**config.mk**
```make
export PLATFORM = asap7
export DESIGN_NAME = tt_um_weight_readback
export DESIGN_NICKNAME = d
export VERILOG_FILES = /design/src/rtl/tt_um_pkg.sv /design/src/rtl/tt_um_byte_pack.sv /design/src/rtl/tt_um_weight_readback.sv
export SDC_FILE = /design/constraint.sdc
export NUM_CORES = 1
export LEC_CHECK = 0
export ABC_AREA = 1
export BUFFER_PORTS_ARGS = -buffer_cell BUFx2_ASAP7_75t_R
export CORE_MARGIN = 1
export CORE_UTILIZATION = 46
export CORNER = BC
export CTS_BUF_LIST = BUFx4_ASAP7_75t_R BUFx8_ASAP7_75t_R
export CTS_CLUSTER_SIZE = 28
export DETAILED_ROUTE_END_ITERATION = 6
export PLACE_DENSITY = 0.81
export RECOVER_POWER = 50
export SLEW_MARGIN = 10
export SYNTH_ARGS = -nofsm -noshare
export SYNTH_HDL_FRONTEND = slang
export SYNTH_HIERARCHICAL = 1
export SYNTH_MINIMUM_KEEP_SIZE = 0
export SYNTH_SLANG_ARGS = --single-unit
```
**constraint.sdc**
```tcl
# times in ps, capacitances in fF
create_clock -name clk -period 320 [get_ports clk]
set_clock_uncertainty 10 [all_clocks]
set_input_delay 48 -clock clk [delete_from_list [all_inputs] [get_ports clk]]
set_output_delay 48 -clock clk [all_outputs]
set_load 0.5 [all_outputs]
```
**src/rtl/tt_um_pkg.sv**
```systemverilog
`default_nettype none
// ============================================================================
//  Module      : tt_um_pkg
//  Description : Shared types and constants for the ternary weight readback
//                block: FSM state encoding, ternary weight codes, config word
//                field positions, the header marker bit and small config
//                decode helpers.
//  Macro       : TT_READBACK_HDR_EN (consumed by tt_um_weight_readback)
//  Revision    : 1.0 - initial release
// ============================================================================
package tt_um_pkg;

    typedef enum logic [1:0] {
        IDLE = 2'd0,
        HDR  = 2'd1,
        SEND = 2'd2,
        DONE = 2'd3
    } state_e;

    // Ternary weight codes as stored by the load block.
    localparam logic [1:0] POS  = 2'b01;
    localparam logic [1:0] NEG  = 2'b11;
    localparam logic [1:0] ZERO = 2'b00;

    // Config word layout: [6:3] = in_len-1, [2:0] = out_len-1.
    localparam int IN_LEN_MSB  = 6;
    localparam int IN_LEN_LSB  = 3;
    localparam int OUT_LEN_MSB = 2;
    localparam int OUT_LEN_LSB = 0;

    // Marker bit that distinguishes the header byte from weight bytes.
    localparam logic HDR_MSB = 1'b1;

    // Active column count, 1..16.
    function automatic logic [4:0] cfg_in_len(input logic [6:0] cfg);
        return {1'b0, cfg[IN_LEN_MSB:IN_LEN_LSB]} + 5'd1;
    endfunction

    // Index of the final 4-column group: floor((in_len-1)/4), which is simply
    // the top two bits of the in_len-1 field.
    function automatic logic [1:0] cfg_last_grp(input logic [6:0] cfg);
        return cfg[IN_LEN_MSB -: 2];
    endfunction

    // Index of the final row: out_len-1.
    function automatic logic [2:0] cfg_last_row(input logic [6:0] cfg);
        return cfg[OUT_LEN_MSB:OUT_LEN_LSB];
    endfunction

endpackage

`default_nettype wire

```
**src/rtl/tt_um_byte_pack.sv**
```systemverilog
`default_nettype none
// ============================================================================
//  Module      : tt_um_byte_pack
//  Description : Combinational packer. Selects one row of the weight store
//                and gathers the four weights of column group grp into one
//                byte, lane k in bits [2k+1:2k]. Columns at or beyond in_len
//                are forced to the zero code.
//  Ports       : weights_i - flattened weight store
//                row_i     - row index
//                grp_i     - 4-column group index
//                in_len_i  - active column count (1..MAX_IN_LEN)
//                byte_o    - packed byte
//  Revision    : 1.0 - initial release
// ============================================================================
module tt_um_byte_pack
    import tt_um_pkg::*;
#(
    parameter int MAX_IN_LEN  = 16,
    parameter int MAX_OUT_LEN = 8
) (
    input  logic [2*MAX_IN_LEN*MAX_OUT_LEN-1:0] weights_i,
    input  logic [$clog2(MAX_OUT_LEN)-1:0]      row_i,
    input  logic [$clog2(MAX_IN_LEN/4)-1:0]     grp_i,
    input  logic [$clog2(MAX_IN_LEN):0]         in_len_i,
    output logic [7:0]                          byte_o
);

    logic [2*MAX_IN_LEN-1:0] w_row;

    assign w_row = weights_i[row_i * (2*MAX_IN_LEN) +: 2*MAX_IN_LEN];

    for (genvar k = 0; k < 4; k++) begin : g_lane
        localparam logic [1:0] c_LANE = 2'(k);

        logic [$clog2(MAX_IN_LEN)-1:0] w_col;

        assign w_col = {grp_i, c_LANE};
        assign byte_o[2*k +: 2] = ({1'b0, w_col} < in_len_i) ? w_row[2*w_col +: 2] : ZERO;
    end

endmodule

`default_nettype wire

```
**src/rtl/tt_um_weight_readback.sv**
```systemverilog
`default_nettype none
// ============================================================================
//  Module      : tt_um_weight_readback
//  Description : Streams the active sub-matrix of the ternary weight store as
//                packed bytes (four 2-bit weights per byte, row-major) over a
//                valid/ready byte interface. All outputs are registered.
//  Macro       : TT_READBACK_HDR_EN - when defined, a header byte
//                {1'b1, cfg} precedes the weight bytes.
//  Ports       : clk, rst        - clock, synchronous active-high reset
//                ena             - block enable; low aborts a transfer
//                start           - readback request (IDLE only)
//                ui_param        - config word, latched on start
//                ui_weights      - weight store, read live during transfer
//                uo_data/valid/ready/last - byte stream handshake
//                uo_busy         - transfer in progress
//                uo_done         - one-cycle pulse after the final accept
//  Revision    : 1.0 - initial release
// ============================================================================
module tt_um_weight_readback
    import tt_um_pkg::*;
#(
    parameter int MAX_IN_LEN  = 16,
    parameter int MAX_OUT_LEN = 8
) (
    input  logic                                clk,
    input  logic                                rst,
    input  logic                                ena,
    input  logic                                start,
    input  logic [6:0]                          ui_param,
    input  logic [2*MAX_IN_LEN*MAX_OUT_LEN-1:0] ui_weights,
    output logic [7:0]                          uo_data,
    output logic                                uo_valid,
    input  logic                                uo_ready,
    output logic                                uo_last,
    output logic                                uo_busy,
    output logic                                uo_done
);

    localparam int ROW_W = $clog2(MAX_OUT_LEN);
    localparam int GRP_W = $clog2(MAX_IN_LEN/4);
    localparam int LEN_W = $clog2(MAX_IN_LEN) + 1;

    state_e             state_q, state_d;
    logic [6:0]         cfg_q,   cfg_d;
    logic [ROW_W-1:0]   row_q,   row_d;
    logic [GRP_W-1:0]   grp_q,   grp_d;
    logic [7:0]         data_q,  data_d;
    logic               valid_q, valid_d;
    logic               last_q,  last_d;
    logic               busy_q,  busy_d;
    logic               done_q,  done_d;

    logic               w_load_w;
    logic               w_load_hdr;
    logic               w_clr;
    logic [LEN_W-1:0]   w_in_len;
    logic [7:0]         w_pack_byte;

    // The packer looks at the *next* row/group/config so the byte lands in
    // the output register on the same edge that advances the counters.
    assign w_in_len = LEN_W'(cfg_in_len(cfg_d));

    tt_um_byte_pack #(
        .MAX_IN_LEN  (MAX_IN_LEN),
        .MAX_OUT_LEN (MAX_OUT_LEN)
    ) u_byte_pack (
        .weights_i (ui_weights),
        .row_i     (row_d),
        .grp_i     (grp_d),
        .in_len_i  (w_in_len),
        .byte_o    (w_pack_byte)
    );

    always_comb begin
        state_d    = state_q;
        cfg_d      = cfg_q;
        row_d      = row_q;
        grp_d      = grp_q;
        valid_d    = valid_q;
        last_d     = last_q;
        busy_d     = busy_q;
        done_d     = 1'b0;
        w_load_w   = 1'b0;
        w_load_hdr = 1'b0;
        w_clr      = 1'b0;

        if (!ena && state_q != IDLE) begin
            // Abort: silent return to IDLE, no done pulse.
            state_d = IDLE;
            row_d   = '0;
            grp_d   = '0;
            valid_d = 1'b0;
            last_d  = 1'b0;
            busy_d  = 1'b0;
            w_clr   = 1'b1;
        end else begin
            case (state_q)
                IDLE: begin
                    if (start && ena) begin
                        cfg_d   = ui_param;
                        row_d   = '0;
                        grp_d   = '0;
                        valid_d = 1'b1;
                        busy_d  = 1'b1;
`ifdef TT_READBACK_HDR_EN
                        state_d    = HDR;
                        last_d     = 1'b0;
                        w_load_hdr = 1'b1;
`else
                        state_d  = SEND;
                        w_load_w = 1'b1;
`endif
                    end
                end
                HDR: begin
                    if (uo_ready) begin
                        state_d  = SEND;
                        w_load_w = 1'b1;
                    end
                end
                SEND: begin
                    if (uo_ready) begin
                        if (last_q) begin
                            state_d = DONE;
                            valid_d = 1'b0;
                            last_d  = 1'b0;
                            busy_d  = 1'b0;
                            done_d  = 1'b1;
                            w_clr   = 1'b1;
                        end else begin
                            if (grp_q == GRP_W'(cfg_last_grp(cfg_q))) begin
                                grp_d = '0;
                                row_d = row_q + ROW_W'(1);
                            end else begin
                                grp_d = grp_q + GRP_W'(1);
                            end
                            w_load_w = 1'b1;
                        end
                    end
                end
                DONE: begin
                    state_d = IDLE;
                    row_d   = '0;
                    grp_d   = '0;
                end
                default: begin
                    state_d = IDLE;
                end
            endcase
        end

        if (w_load_w) begin
            last_d = (row_d == ROW_W'(cfg_last_row(cfg_d))) &&
                     (grp_d == GRP_W'(cfg_last_grp(cfg_d)));
        end
    end

    always_comb begin
        data_d = data_q;
        if (w_clr) begin
            data_d = '0;
        end else if (w_load_hdr) begin
            data_d = {HDR_MSB, cfg_d};
        end else if (w_load_w) begin
            data_d = w_pack_byte;
        end
    end

    always_ff @(posedge clk) begin
        if (rst) begin
            state_q <= IDLE;
            cfg_q   <= '0;
            row_q   <= '0;
            grp_q   <= '0;
            data_q  <= '0;
            valid_q <= 1'b0;
            last_q  <= 1'b0;
            busy_q  <= 1'b0;
            done_q  <= 1'b0;
        end else begin
            state_q <= state_d;
            cfg_q   <= cfg_d;
            row_q   <= row_d;
            grp_q   <= grp_d;
            data_q  <= data_d;
            valid_q <= valid_d;
            last_q  <= last_d;
            busy_q  <= busy_d;
            done_q  <= done_d;
        end
    end

    assign uo_data  = data_q;
    assign uo_valid = valid_q;
    assign uo_last  = last_q;
    assign uo_busy  = busy_q;
    assign uo_done  = done_q;

endmodule

`default_nettype wire
```
==> metrics.txt, run 1 <==
# TYPE chip_impl_metric gauge
chip_impl_metric{name="timing_max_transition_violations_final",unit=""} 0
chip_impl_metric{name="postSynthRegisterBits",unit=""} 25
chip_impl_metric{name="number_of_iterations_in_the_first_detailed_routing_pass",unit=""} 4
chip_impl_info{name="timing.hold.worst.start",value="rst"} 1
chip_impl_metric{name="core",unit="µm²"} 169
chip_impl_info{name="reg2reg_to",value="uo_data[4]"} 1
chip_impl_metric{name="finalCriticalPeriod",unit="ps"} 333
chip_impl_info{name="min_path_type",value="input port to flop"} 1
chip_impl_info{name="crit-reg2reg-launch",value="cfg_q[5]"} 1
chip_impl_metric{name="cts_htree_levels",unit=""} 1
chip_impl_metric{name="syn-num-nets",unit=""} 1014
chip_impl_info{name="violations",value="setup timing"} 1
chip_impl_metric{name="clock-sinks",unit=""} 25
chip_impl_info{name="critical_path.endpoint_type",value="flop"} 1
chip_impl_metric{name="clk_pin_slew",unit="ps"} 26
chip_impl_metric{name="peakVddDrop",unit="µV"} 1700
chip_impl_metric{name="critical-path-max-stage-delay",unit="ps"} 48
chip_impl_metric{name="first_global_vias",unit=""} 7241
chip_impl_metric{name="final-setup-viol-count",unit=""} 7
chip_impl_metric{name="worst_path_arrival",unit="ps"} 365
chip_impl_metric{name="timing.hold.worst_path_depth",unit=""} 2
chip_impl_metric{name="timing.slew.headroom",unit=""} 0.544
chip_impl_metric{name="wire_per_inst",unit="µm"} 2.16
chip_impl_info{name="clock-root-buffer",value="BUFx4_ASAP7_75t_R"} 1
chip_impl_metric{name="vias",unit=""} 7844
chip_impl_metric{name="clockBufferDepth",unit=""} 2
chip_impl_metric{name="number_of_input_and_output_port_buffers_inserted",unit=""} 279
chip_impl_metric{name="timing.reg2reg.setup_slack",unit="ps"} -13
chip_impl_metric{name="mappedNetlistArea",unit="µm²"} 79.1
chip_impl_info{name="setup.worst_path.start",value="cfg_q[5]"} 1
chip_impl_metric{name="layout_worst_path_cycle_share",unit=""} 1.04
chip_impl_metric{name="flow.area_growth_from_synthesis",unit="%"} 37.6
chip_impl_info{name="worst_path_max_delay_cell",value="DFFHQNx1_ASAP7_75t_R"} 1
chip_impl_metric{name="detailedPlacementHpwl",unit="µm"} 1980
chip_impl_info{name="worstSetupPathType",value="flop to flop"} 1
chip_impl_info{name="worst_setup_path_start_kind",value="flop"} 1
chip_impl_info{name="worst_path_dominant_cell_family",value="simple AND/OR/NAND/NOR gates"} 1
chip_impl_metric{name="power_per_cell_area",unit="nW/µm²"} 5990
chip_impl_metric{name="grt_first_pass_wirelength",unit="µm"} 3530
chip_impl_metric{name="antenna_left",unit=""} 0
chip_impl_metric{name="post_detailed_route_via_to_cell_ratio",unit=""} 6.83
chip_impl_metric{name="critPathBufInv",unit=""} 3
chip_impl_metric{name="placed_cell_area",unit="µm²"} 102
chip_impl_metric{name="worst_slew_pin_slew",unit="ps"} 146
chip_impl_metric{name="rows",unit=""} 48
chip_impl_metric{name="grt_start_max_net_pins",unit=""} 77
chip_impl_metric{name="start_util",unit=""} 0.467
chip_impl_metric{name="die_w",unit="µm"} 15.1
chip_impl_metric{name="postRouteWirelength",unit="µm"} 2480
chip_impl_metric{name="post_synth_inst_count",unit=""} 746
chip_impl_metric{name="insertion_delay",unit="ps"} 44
chip_impl_metric{name="design.portCount",unit=""} 280
chip_impl_metric{name="timing.max_cap.violations",unit=""} 0
chip_impl_metric{name="ff2ff_path_depth",unit=""} 15
chip_impl_metric{name="drive_gt1_frac",unit=""} 0.485
chip_impl_metric{name="setup_slack",unit="ps"} -12.7
chip_impl_metric{name="grt_overflow_total",unit=""} 0
chip_impl_info{name="crit_chain",value="BUFx3 -> XNOR2x2 -> NAND2x1 -> NOR2x1 -> OAI21x1 -> NOR2x2 -> BUFx6f -> BUFx12f -> AND2x4 -> AO21x1 -> AOI21x1 -> NOR2x1 -> NOR2x1 -> NOR2x1 -> OA211x2"} 1
chip_impl_metric{name="antenna-diode-count",unit=""} 0
chip_impl_metric{name="num-nets-final",unit=""} 1322
chip_impl_metric{name="gp_routability_congestion",unit=""} 0.600
chip_impl_metric{name="critPathRequiredTime",unit="ps"} 352
chip_impl_metric{name="leakage",unit="nW"} 79.9
chip_impl_metric{name="die-area",unit="µm²"} 228
chip_impl_metric{name="die_height",unit="µm"} 15.1
chip_impl_metric{name="synthesis.yosys.warnings",unit=""} 33
chip_impl_info{name="cts_tree",value="done"} 1
chip_impl_metric{name="final_cell_area",unit="µm²"} 109
chip_impl_metric{name="drcViolationCount",unit=""} 0
chip_impl_metric{name="worstPathMaxFanout",unit=""} 35
chip_impl_info{name="min_to",value="cfg_q[0]"} 1
chip_impl_info{name="crit_path_frequent_cell",value="NOR2x1_ASAP7_75t_R"} 1
chip_impl_metric{name="synthesis.area_per_instance",unit="µm²"} 0.106
chip_impl_metric{name="grtUsageTotal",unit=""} 0.120
chip_impl_metric{name="hold_viol",unit=""} 0
chip_impl_info{name="status",value="complete, but fails checks"} 1
chip_impl_metric{name="cts_buffers",unit=""} 3
chip_impl_metric{name="synth.lib_cells_used.distinct",unit=""} 36
chip_impl_metric{name="dp_worst_setup_slack",unit="ps"} 0.0243
chip_impl_metric{name="synth_sequential_area_ratio",unit=""} 0.0922
chip_impl_metric{name="iteration_0_drc_count_of_the_detailed_router",unit=""} 82
chip_impl_metric{name="achievable_frequency",unit="MHz"} 3010
logic make-up (layout without fill, tap and decap cells):
kind of cell | Yosys count | in the layout | synth area share
flip-flops | 25 | 25 | 0.0922
AO/OA/AOI/OAI | 354 | 354 | 0.500
AND/OR/NAND/NOR | 226 | 226 | 0.264
buffers and inverters | 131 | 438 | 0.124
XOR/XNOR | 10 | 10 | 0.0205
sequential cells by signal, indices dropped and copies added (netlist names):
signal,count
row_q,3
grp_q,2
uo_done,1
cfg_q,7
uo_data,8
uo_busy,1
state_q,2
uo_last,1
per-layer routing:
metal	part of all wire	global-route usage	routed length [µm]	up-vias
M7	0	0	0	-
M6	0	0	0	2
M5	0.067	0.0456	166	2
M4	0.18	0.0558	445	141
M3	0.43	0.221	1080	677
M2	0.32	0.264	790	3926
M1	-	-	-	3096
power breakdown:
part	switching [mW]	leakage (nW)	internal [mW]
sequential	0.00626	4.17	0.129
clock	0.0441	0.326	0.0259
combinational	0.225	75.4	0.222
total	0.276	79.9	0.376
worst max path at each step:
stage / to / cells past startpoint
floorplan: uo_data[5] / 17
global placement: uo_data[5] / 18
detailed placement: uo_data[4] / 18
CTS: uo_data[3] / 15
global route: uo_data[0] / 15
finish: uo_data[4] / 15
synth_stat cells:
cell,number,share of area
AND2x4_ASAP7_75t_R,1,0.0018
OA211x2_ASAP7_75t_R,8,0.012
INVx1_ASAP7_75t_R,64,0.035
INVx3_ASAP7_75t_R,2,0.0018
XOR2x1_ASAP7_75t_R,1,0.0022
NOR3x1_ASAP7_75t_R,2,0.0041
NOR2x2_ASAP7_75t_R,4,0.0074
OR2x2_ASAP7_75t_R,12,0.013
AO22x1_ASAP7_75t_R,1,0.0017
BUFx3_ASAP7_75t_R,23,0.025
AOI21x1_ASAP7_75t_R,62,0.091
BUFx2_ASAP7_75t_R,11,0.010
XOR2x2_ASAP7_75t_R,5,0.010
AO21x1_ASAP7_75t_R,29,0.032
INVx5_ASAP7_75t_R,1,0.0013
INVx4_ASAP7_75t_R,2,0.0022
BUFx6f_ASAP7_75t_R,13,0.024
AND4x1_ASAP7_75t_R,1,0.0013
OAI21x1_ASAP7_75t_R,190,0.28
NOR2x1_ASAP7_75t_R,115,0.13
BUFx12f_ASAP7_75t_R,2,0.0066
AND2x2_ASAP7_75t_R,28,0.031
BUFx4_ASAP7_75t_R,1,0.0013
NAND3x1_ASAP7_75t_R,4,0.0081
OR3x2_ASAP7_75t_R,1,0.0013
OR2x6_ASAP7_75t_R,1,0.0022
BUFx5_ASAP7_75t_R,2,0.0029
DFFHQNx1_ASAP7_75t_R,25,0.092
XNOR2x2_ASAP7_75t_R,4,0.0081
NAND2x2_ASAP7_75t_R,4,0.0074
BUFx4f_ASAP7_75t_R,7,0.010
OR4x1_ASAP7_75t_R,1,0.0013
OA21x2_ASAP7_75t_R,64,0.083
NAND2x1_ASAP7_75t_R,49,0.054
AND3x1_ASAP7_75t_R,3,0.0033
INVx2_ASAP7_75t_R,3,0.0022
what timing repair did:
| action | CTS | global route |
|---|---|---|
| resized for setup | 0 | 47 |
| setup buffers | 0 | 29 |
| setup endpoints to repair | 0 | 8 |
| endpoints found under the hold margin | 0 | 0 |
| hold buffers | 0 | 0 |
through the flow:
stage          total power [mW]  cells   util  hold slack, ps  setup TNS [ps]
2_1_floorplan             0.425    746      -            34.3               0
3_3_place_gp              0.538   1108  0.600            36.5               0
3_5_place_dp              0.540   1108  0.600            37.0               0
4_1_cts                   0.606   1112  0.602            8.18               0
5_1_grt                   0.672   1149  0.642            6.69           -78.7
6_report                  0.652   1149  0.642            6.77           -72.3
cell type report:
| type | instances | area (µm²) |
|---|---|---|
| Tap cell | 96 | 2.80 |
| Multi-Input combinational cell | 590 | 62.5 |
| Timing Repair inverter | 1 | 0.0729 |
| Clock inverter | 1 | 0.117 |
| Clock buffer | 3 | 0.306 |
| Inverter | 72 | 3.51 |
| Fill cell | 875 | 60.6 |
| Sequential cell | 25 | 7.32 |
| Timing Repair Buffer | 361 | 32.2 |
placed cells by master (no fill, tap or decap), types with 4 or more instances in the layout:
| cell | netlist | final |
|---|---|---|
| BUFx2_ASAP7_75t_R | 11 | 279 |
| OAI21x1_ASAP7_75t_R | 190 | 190 |
| NOR2x1_ASAP7_75t_R | 115 | 112 |
| INVx1_ASAP7_75t_R | 64 | 64 |
| OA21x2_ASAP7_75t_R | 64 | 64 |
| AOI21x1_ASAP7_75t_R | 62 | 62 |
| NAND2x1_ASAP7_75t_R | 49 | 49 |
| BUFx3_ASAP7_75t_R | 23 | 44 |
| AO21x1_ASAP7_75t_R | 29 | 29 |
| AND2x2_ASAP7_75t_R | 28 | 23 |
| DFFHQNx1_ASAP7_75t_R | 25 | 23 |
| BUFx12f_ASAP7_75t_R | 2 | 13 |
| OR2x2_ASAP7_75t_R | 12 | 12 |
| BUFx6f_ASAP7_75t_R | 13 | 11 |
| OA211x2_ASAP7_75t_R | 8 | 8 |
| BUFx4f_ASAP7_75t_R | 7 | 8 |
| NOR2x2_ASAP7_75t_R | 4 | 7 |
| AND2x4_ASAP7_75t_R | 1 | 6 |
| XOR2x2_ASAP7_75t_R | 5 | 5 |
| NAND2x2_ASAP7_75t_R | 4 | 4 |
| XNOR2x2_ASAP7_75t_R | 4 | 4 |
| NAND3x1_ASAP7_75t_R | 4 | 4 |
Note: power is estimated with default switching activity, not from simulation.
==> run 2, diff against run 1 <==
--- a/config.mk
+++ b/config.mk
@@ -8,13 +8,14 @@
 export ABC_AREA = 1
 export BUFFER_PORTS_ARGS = -buffer_cell BUFx2_ASAP7_75t_R
 export CORE_MARGIN = 1
-export CORE_UTILIZATION = 46
+export CORE_UTILIZATION = 55
 export CORNER = BC
 export CTS_BUF_LIST = BUFx4_ASAP7_75t_R BUFx8_ASAP7_75t_R
 export CTS_CLUSTER_SIZE = 28
 export DETAILED_ROUTE_END_ITERATION = 6
-export PLACE_DENSITY = 0.81
+export PLACE_DENSITY = 0.91
 export RECOVER_POWER = 50
+export REMOVE_ABC_BUFFERS = 1
 export SLEW_MARGIN = 10
 export SYNTH_ARGS = -nofsm -noshare
 export SYNTH_HDL_FRONTEND = slang
==> constraint.sdc (replaced) <==
# times in ps, capacitances in fF
create_clock -name clk -period 400 [get_ports clk]
set_clock_uncertainty 10 [all_clocks]
set_input_delay 60 -clock clk [delete_from_list [all_inputs] [get_ports clk]]
set_output_delay 60 -clock clk [all_outputs]
set_load 0.5 [all_outputs]
==> run 2 against run 1 <==
Net effect:
- the flow now finishes without violations
- critical path depth down 1
- power down 29%
- register-to-register slack better by 24 ps
- clock power down 28%
- cell count down 6.1%
- maximum frequency down 14%
- critical endpoint is now uo_data[5]
==> metrics.txt, run 2 (same netlist as run 1, synthesis figures left out) <==
# TYPE chip_impl_metric gauge
chip_impl_metric{name="worstPathMaxFanout",unit=""} 76
chip_impl_metric{name="die_height",unit="µm"} 14.0
chip_impl_metric{name="finalCriticalPeriod",unit="ps"} 389
chip_impl_metric{name="ff2ff_path_depth",unit=""} 14
chip_impl_metric{name="power.sequential.fraction",unit=""} 0.234
chip_impl_metric{name="rows",unit=""} 44
chip_impl_metric{name="antenna_left",unit=""} 0
chip_impl_info{name="cts_tree",value="done"} 1
chip_impl_metric{name="route.layer.m2.wl",unit="µm"} 668
chip_impl_metric{name="postCtsResizedCells",unit=""} 0
chip_impl_metric{name="clockPowerShare",unit=""} 0.109
chip_impl_metric{name="grtUsageTotal",unit=""} 0.132
chip_impl_info{name="top_library_cells_by_usage_in_the_layout_fill_and_taps_aside",value="BUFx2_ASAP7_75t_R (279), OAI21x1_ASAP7_75t_R (190), NOR2x1_ASAP7_75t_R (113), INVx1_ASAP7_75t_R (65), OA21x2_ASAP7_75t_R (64)"} 1
chip_impl_metric{name="worst_slew_pin_slew",unit="ps"} 213
chip_impl_metric{name="postRouteWirelength",unit="µm"} 2160
chip_impl_info{name="clock-root-buffer",value="BUFx4_ASAP7_75t_R"} 1
chip_impl_metric{name="cts_buffers",unit=""} 3
chip_impl_info{name="min_path_type",value="input port to flop"} 1
chip_impl_metric{name="power_per_cell_area",unit="nW/µm²"} 4700
chip_impl_info{name="critical_path.endpoint_type",value="flop"} 1
chip_impl_metric{name="cts_htree_levels",unit=""} 1
chip_impl_metric{name="hold_viol",unit=""} 0
chip_impl_info{name="rsz0062_at_grt",value="no"} 1
chip_impl_info{name="final_common_cell",value="BUFx2_ASAP7_75t_R"} 1
chip_impl_metric{name="drcViolationCount",unit=""} 0
chip_impl_metric{name="timing.max_cap.violations",unit=""} 0
chip_impl_metric{name="number_of_hold_buffers_added_after_cts",unit=""} 0
chip_impl_metric{name="timing.hold.worst_path_depth",unit=""} 2
chip_impl_metric{name="final_cell_count_no_fill",unit=""} 1079
chip_impl_metric{name="flow.area_growth_from_synthesis",unit="%"} 24.5
chip_impl_metric{name="finalHoldWorstSlack",unit="ps"} 23.6
chip_impl_metric{name="largest_register_ffs",unit=""} 8
chip_impl_metric{name="start_util",unit=""} 0.558
chip_impl_metric{name="insertion_delay",unit="ps"} 41
chip_impl_info{name="status",value="completed"} 1
chip_impl_metric{name="detailedPlacementHpwl",unit="µm"} 1820
chip_impl_metric{name="totalPowerFinal",unit="µW"} 463
chip_impl_metric{name="fin_tns_setup",unit="ps"} 0
chip_impl_metric{name="power.switching",unit="µW"} 202
chip_impl_metric{name="post_detailed_route_via_to_cell_ratio",unit=""} 6.90
chip_impl_metric{name="antenna-diode-count",unit=""} 0
chip_impl_info{name="timing.hold.worst.start",value="rst"} 1
chip_impl_info{name="reg2reg_to",value="uo_data[5]"} 1
chip_impl_metric{name="timing.slew.headroom",unit=""} 0.335
chip_impl_info{name="crit-reg2reg-launch",value="state_q[1]"} 1
chip_impl_metric{name="number_of_input_and_output_port_buffers_inserted",unit=""} 279
chip_impl_metric{name="grt_start_max_net_pins",unit=""} 77
chip_impl_metric{name="intPower",unit="µW"} 261
chip_impl_metric{name="grt_overflow_total",unit=""} 0
chip_impl_metric{name="route.m3.wl",unit="µm"} 1010
chip_impl_metric{name="peakVddDrop",unit="µV"} 1560
chip_impl_metric{name="first_global_vias",unit=""} 7265
chip_impl_metric{name="timing_max_transition_violations_final",unit=""} 0
chip_impl_metric{name="iteration_0_drc_count_of_the_detailed_router",unit=""} 86
chip_impl_metric{name="die_w",unit="µm"} 14.0
chip_impl_metric{name="vias",unit=""} 7443
chip_impl_metric{name="post-route-util",unit=""} 0.694
chip_impl_metric{name="m4_length",unit="µm"} 296
chip_impl_metric{name="final-setup-viol-count",unit=""} 0
chip_impl_info{name="worst_setup_path_start_kind",value="flop"} 1
chip_impl_metric{name="design.portCount",unit=""} 280
chip_impl_metric{name="worst_path_arrival",unit="ps"} 422
chip_impl_metric{name="critPathRequiredTime",unit="ps"} 433
chip_impl_metric{name="achievable_frequency",unit="MHz"} 2570
chip_impl_metric{name="grt_first_pass_wirelength",unit="µm"} 3370
chip_impl_metric{name="post-place-cells",unit=""} 1075
chip_impl_metric{name="die-area",unit="µm²"} 196
chip_impl_metric{name="num-nets-final",unit=""} 1260
chip_impl_metric{name="power.switching_fraction",unit=""} 0.437
chip_impl_metric{name="clock-sinks",unit=""} 25
chip_impl_metric{name="leakage",unit="nW"} 65.0
chip_impl_metric{name="clk_pin_slew",unit="ps"} 22
chip_impl_metric{name="drive_gt1_frac",unit=""} 0.448
chip_impl_metric{name="layout_worst_path_cycle_share",unit=""} 0.972
chip_impl_metric{name="timing.reg2reg.setup_slack",unit="ps"} 11
chip_impl_metric{name="core",unit="µm²"} 142
chip_impl_metric{name="combinationalPowerShare",unit=""} 0.657
chip_impl_metric{name="wire_per_inst",unit="µm"} 2.00
chip_impl_metric{name="fill_cells",unit=""} 783
chip_impl_metric{name="gp_routability_congestion",unit=""} 0.561
chip_impl_metric{name="number_of_iterations_in_the_first_detailed_routing_pass",unit=""} 3
chip_impl_metric{name="post-cts-setup-buffers",unit=""} 0
chip_impl_info{name="worstSetupPathType",value="flop to flop"} 1
chip_impl_info{name="min_to",value="cfg_q[1]"} 1
chip_impl_metric{name="clockBufferDepth",unit=""} 2
[run 2: cell types whose count changed in the layout (fill, tap and decap cells not counted), sizes merged]
cell	delta
BUF	-61
INV	-1
[run 2: layout make-up]
| cell class | instances | area [µm²] | share of cell area |
|---|---|---|---|
| timing repair buffer | 300 | 22.9 | 0.233 |
| inverter | 72 | 3.38 | 0.0344 |
| multi-input combinational | 590 | 61.9 | 0.629 |
| sequential | 25 | 7.29 | 0.0740 |
| clock inverter | 1 | 0.0583 | 0.000592 |
| clock buffer | 3 | 0.306 | 0.00311 |
| tap | 88 | 2.57 | 0.0261 |
[run 2: power by group through the flow]
stage | combinational, mW | sequential, mW | clock, mW
after detailed placement | 0.305 | 0.112 | 0
after global routing | 0.317 | 0.109 | 0.0535
after CTS | 0.305 | 0.108 | 0.0513
final | 0.304 | 0.108 | 0.0506
after global placement | 0.302 | 0.112 | 0
after floorplan | 0.241 | 0.111 | 0
[run 2: worst max-delay path by stage]
stage | startpoint | end | slack, ps
floorplan | ena | uo_data[4] | -553
global placement | uo_ready | uo_data[2] | 47
detailed placement | uo_ready | uo_data[2] | 40
CTS | state_q[1] | uo_data[2] | 58
global route | state_q[1] | uo_data[5] | 12
finish | state_q[1] | uo_data[5] | 11
[run 2: worst max-delay path, cell delays in order (launching register included)]
cell and delay (ps):
DFFHQNx1_ASAP7_75t_R 62, NOR2x2_ASAP7_75t_R 30, NAND2x1_ASAP7_75t_R 28, INVx4_ASAP7_75t_R 11, NAND2x2_ASAP7_75t_R 11, OA21x2_ASAP7_75t_R 20
NOR2x2_ASAP7_75t_R 12, BUFx24_ASAP7_75t_R 26, OA21x2_ASAP7_75t_R 39, OA21x2_ASAP7_75t_R 14, NOR2x1_ASAP7_75t_R 9, NOR2x1_ASAP7_75t_R 9
NOR2x1_ASAP7_75t_R 9, NOR2x1_ASAP7_75t_R 9, OA211x2_ASAP7_75t_R 22
[run 2: metal layers]
metal | vias to the layer above | global-route usage
M4 | 183 | 0.0574
M5 | 4 | 0.0565
M2 | 3708 | 0.265
M1 | 2972 | -
M6 | 4 | 0
M3 | 572 | 0.265
M7 | - | 0
[run 2: metrics by stage]
step / setup slack (ps) / cell area, µm²
detailed placement: 39.7 / 98.3
global route: 11.7 / 98.5
global placement: 47.1 / 98.3
CTS: 57.6 / 98.7
floorplan: -553 / 72.7
finish: 11.2 / 98.5
==> run 3, diff against run 2 <==
--- a/config.mk
+++ b/config.mk
@@ -7,13 +7,15 @@
 export LEC_CHECK = 0
 export ABC_AREA = 1
 export BUFFER_PORTS_ARGS = -buffer_cell BUFx2_ASAP7_75t_R
+export CELL_PAD_IN_SITES_DETAIL_PLACEMENT = 1
+export CELL_PAD_IN_SITES_GLOBAL_PLACEMENT = 2
 export CORE_MARGIN = 1
-export CORE_UTILIZATION = 55
+export CORE_UTILIZATION = 31
 export CORNER = BC
 export CTS_BUF_LIST = BUFx4_ASAP7_75t_R BUFx8_ASAP7_75t_R
 export CTS_CLUSTER_SIZE = 28
 export DETAILED_ROUTE_END_ITERATION = 6
-export PLACE_DENSITY = 0.91
+export PLACE_DENSITY_LB_ADDON = 0.1
 export RECOVER_POWER = 50
 export REMOVE_ABC_BUFFERS = 1
 export SLEW_MARGIN = 10
==> run 3 against run 2 <==
Net effect:
- sequential cell count unchanged
- critical path depth unchanged
- cell area increased by 1.2%
- utilization decreased by 29 points
- clock-buffer cell count increased by 1
- die area increased by 65%
- cell count increased by 3.1%
- register-to-register slack improved by 23 ps
- worst hold slack got worse by 0.82 ps
- critical endpoint is now uo_data[1]
==> metrics.txt, run 3 (same netlist as run 1, synthesis figures left out) <==
# TYPE chip_impl_metric gauge
chip_impl_metric{name="largest_register_ffs",unit=""} 8
chip_impl_metric{name="detailedPlacementHpwl",unit="µm"} 2100
chip_impl_metric{name="postRouteWirelength",unit="µm"} 2540
chip_impl_metric{name="peakVddDrop",unit="µV"} 1720
chip_impl_metric{name="grt_overflow_total",unit=""} 0
chip_impl_metric{name="critPathRequiredTime",unit="ps"} 432
chip_impl_metric{name="design.portCount",unit=""} 280
chip_impl_metric{name="totalPowerFinal",unit="µW"} 470
chip_impl_metric{name="grt_start_max_net_pins",unit=""} 43
chip_impl_metric{name="finalHoldWorstSlack",unit="ps"} 22.8
chip_impl_metric{name="grt_first_pass_wirelength",unit="µm"} 3840
chip_impl_info{name="min_path_type",value="input port to flop"} 1
chip_impl_metric{name="clock-sinks",unit=""} 25
chip_impl_metric{name="rows",unit=""} 58
chip_impl_metric{name="hold_viol",unit=""} 0
chip_impl_metric{name="final_cell_count_no_fill",unit=""} 1112
chip_impl_metric{name="first_global_vias",unit=""} 7473
chip_impl_info{name="cts_tree",value="done"} 1
chip_impl_metric{name="number_of_input_and_output_port_buffers_inserted",unit=""} 279
chip_impl_metric{name="route.layer.m2.wl",unit="µm"} 1010
chip_impl_metric{name="ff2ff_path_depth",unit=""} 14
chip_impl_metric{name="number_of_hold_buffers_added_after_cts",unit=""} 0
chip_impl_metric{name="die-area",unit="µm²"} 323
chip_impl_metric{name="timing.max_cap.violations",unit=""} 0
chip_impl_info{name="clock-root-buffer",value="BUFx4_ASAP7_75t_R"} 1
chip_impl_metric{name="cts_htree_levels",unit=""} 1
chip_impl_metric{name="post_detailed_route_via_to_cell_ratio",unit=""} 6.48
chip_impl_metric{name="achievable_frequency",unit="MHz"} 2730
chip_impl_metric{name="wire_per_inst",unit="µm"} 2.29
chip_impl_metric{name="route.m3.wl",unit="µm"} 1040
chip_impl_metric{name="antenna-diode-count",unit=""} 0
chip_impl_info{name="rsz0062_at_grt",value="no"} 1
chip_impl_metric{name="die_height",unit="µm"} 18.0
chip_impl_metric{name="leakage",unit="nW"} 65.5
chip_impl_metric{name="drive_gt1_frac",unit=""} 0.453
chip_impl_metric{name="flow.area_growth_from_synthesis",unit="%"} 26.0
chip_impl_metric{name="power_per_cell_area",unit="nW/µm²"} 4720
chip_impl_metric{name="num-nets-final",unit=""} 1265
chip_impl_metric{name="grtUsageTotal",unit=""} 0.0938
chip_impl_metric{name="m4_length",unit="µm"} 266
chip_impl_metric{name="number_of_iterations_in_the_first_detailed_routing_pass",unit=""} 4
chip_impl_metric{name="drcViolationCount",unit=""} 0
chip_impl_metric{name="antenna_left",unit=""} 0
chip_impl_metric{name="timing_max_transition_violations_final",unit=""} 0
chip_impl_metric{name="vias",unit=""} 7205
chip_impl_info{name="final_common_cell",value="BUFx2_ASAP7_75t_R"} 1
chip_impl_metric{name="layout_worst_path_cycle_share",unit=""} 0.914
chip_impl_metric{name="die_w",unit="µm"} 18.0
chip_impl_metric{name="start_util",unit=""} 0.317
chip_impl_info{name="top_library_cells_by_usage_in_the_layout_fill_and_taps_aside",value="BUFx2_ASAP7_75t_R (279), OAI21x1_ASAP7_75t_R (190), NOR2x1_ASAP7_75t_R (113), INVx1_ASAP7_75t_R (64), OA21x2_ASAP7_75t_R (64)"} 1
chip_impl_metric{name="timing.hold.worst_path_depth",unit=""} 2
chip_impl_metric{name="fin_tns_setup",unit="ps"} 0
chip_impl_metric{name="gp_routability_congestion",unit=""} 0.556
chip_impl_metric{name="core",unit="µm²"} 249
chip_impl_metric{name="clockBufferDepth",unit=""} 2
chip_impl_info{name="worstSetupPathType",value="flop to flop"} 1
chip_impl_metric{name="clk_pin_slew",unit="ps"} 21
chip_impl_metric{name="worstPathMaxFanout",unit=""} 41
chip_impl_metric{name="cts_buffers",unit=""} 3
chip_impl_info{name="worst_setup_path_start_kind",value="flop"} 1
chip_impl_metric{name="worst_slew_pin_slew",unit="ps"} 177
chip_impl_metric{name="final-setup-viol-count",unit=""} 0
chip_impl_metric{name="insertion_delay",unit="ps"} 41
chip_impl_metric{name="iteration_0_drc_count_of_the_detailed_router",unit=""} 66
chip_impl_info{name="status",value="completed"} 1
chip_impl_metric{name="post-place-cells",unit=""} 1108
chip_impl_metric{name="worst_path_arrival",unit="ps"} 398
chip_impl_metric{name="post-route-util",unit=""} 0.399
chip_impl_metric{name="timing.slew.headroom",unit=""} 0.446
chip_impl_metric{name="post-cts-setup-buffers",unit=""} 0
chip_impl_metric{name="postCtsResizedCells",unit=""} 0
chip_impl_metric{name="finalCriticalPeriod",unit="ps"} 366
chip_impl_info{name="critical_path.endpoint_type",value="flop"} 1
## run 3: cell types whose count changed in the layout (fill, tap and decap cells not counted)
cell / previous run / this run
BUFx3_ASAP7_75t_R: 13 / 16
BUFx6f_ASAP7_75t_R: 7 / 10
BUFx24_ASAP7_75t_R: 1 / 0
BUFx4_ASAP7_75t_R: 3 / 4
INVx1_ASAP7_75t_R: 65 / 64
NAND2x1_ASAP7_75t_R: 50 / 49
NAND2x2_ASAP7_75t_R: 3 / 4
## run 3: power breakdown
group          internal [mW]  switching, mW  total [mW]  leakage, nW
Sequential             0.103        0.00518       0.108         4.08
Combinational          0.140          0.166       0.306         61.1
Clock                 0.0241         0.0318      0.0559        0.304
## run 3: worst max-delay path, stage by stage, from the launching register on
cell,delay (ps)
DFFHQNx1_ASAP7_75t_R,62
NOR2x2_ASAP7_75t_R,32
NAND2x2_ASAP7_75t_R,22
INVx4_ASAP7_75t_R,9
NAND2x2_ASAP7_75t_R,11
OA21x2_ASAP7_75t_R,19
NOR2x2_ASAP7_75t_R,11
BUFx3_ASAP7_75t_R,32
OA21x2_ASAP7_75t_R,36
OA21x2_ASAP7_75t_R,13
OAI21x1_ASAP7_75t_R,9
NOR2x1_ASAP7_75t_R,11
NOR2x1_ASAP7_75t_R,9
NOR2x1_ASAP7_75t_R,9
OA211x2_ASAP7_75t_R,22
## run 3: final timing paths
kind / slack [ps] / endpoint / startpoint
max reg2reg: 34 / uo_data[1] / state_q[1]
min reg2reg: 38 / uo_busy / uo_busy
max: 34 / uo_data[1] / state_q[1]
min: 23 / cfg_q[1] / rst
## run 3: cell type report
type | count | area [µm²]
inverters | 72 | 3.40
flip-flops and latches | 25 | 7.29
well taps | 116 | 3.38
clock buffers | 4 | 0.408
multi-input cells | 590 | 62.0
repair buffers | 305 | 23.2
fillers | 1828 | 150
## run 3: through the flow
| step | setup slack [ps] | area [µm²] |
|---|---|---|
| floorplan | -553 | 72.7 |
| global placement | 37.5 | 99.4 |
| detailed placement | 37.8 | 99.4 |
| CTS | 55.5 | 99.8 |
| global route | 26.4 | 99.7 |
| finish | 34.3 | 99.7 |
## run 3: layer usage
layer	part of all wire	GRT usage
M4	0.10	0.0459
M3	0.41	0.166
M7	0	0
M6	0	0
M5	0.090	0.0474
M2	0.40	0.205
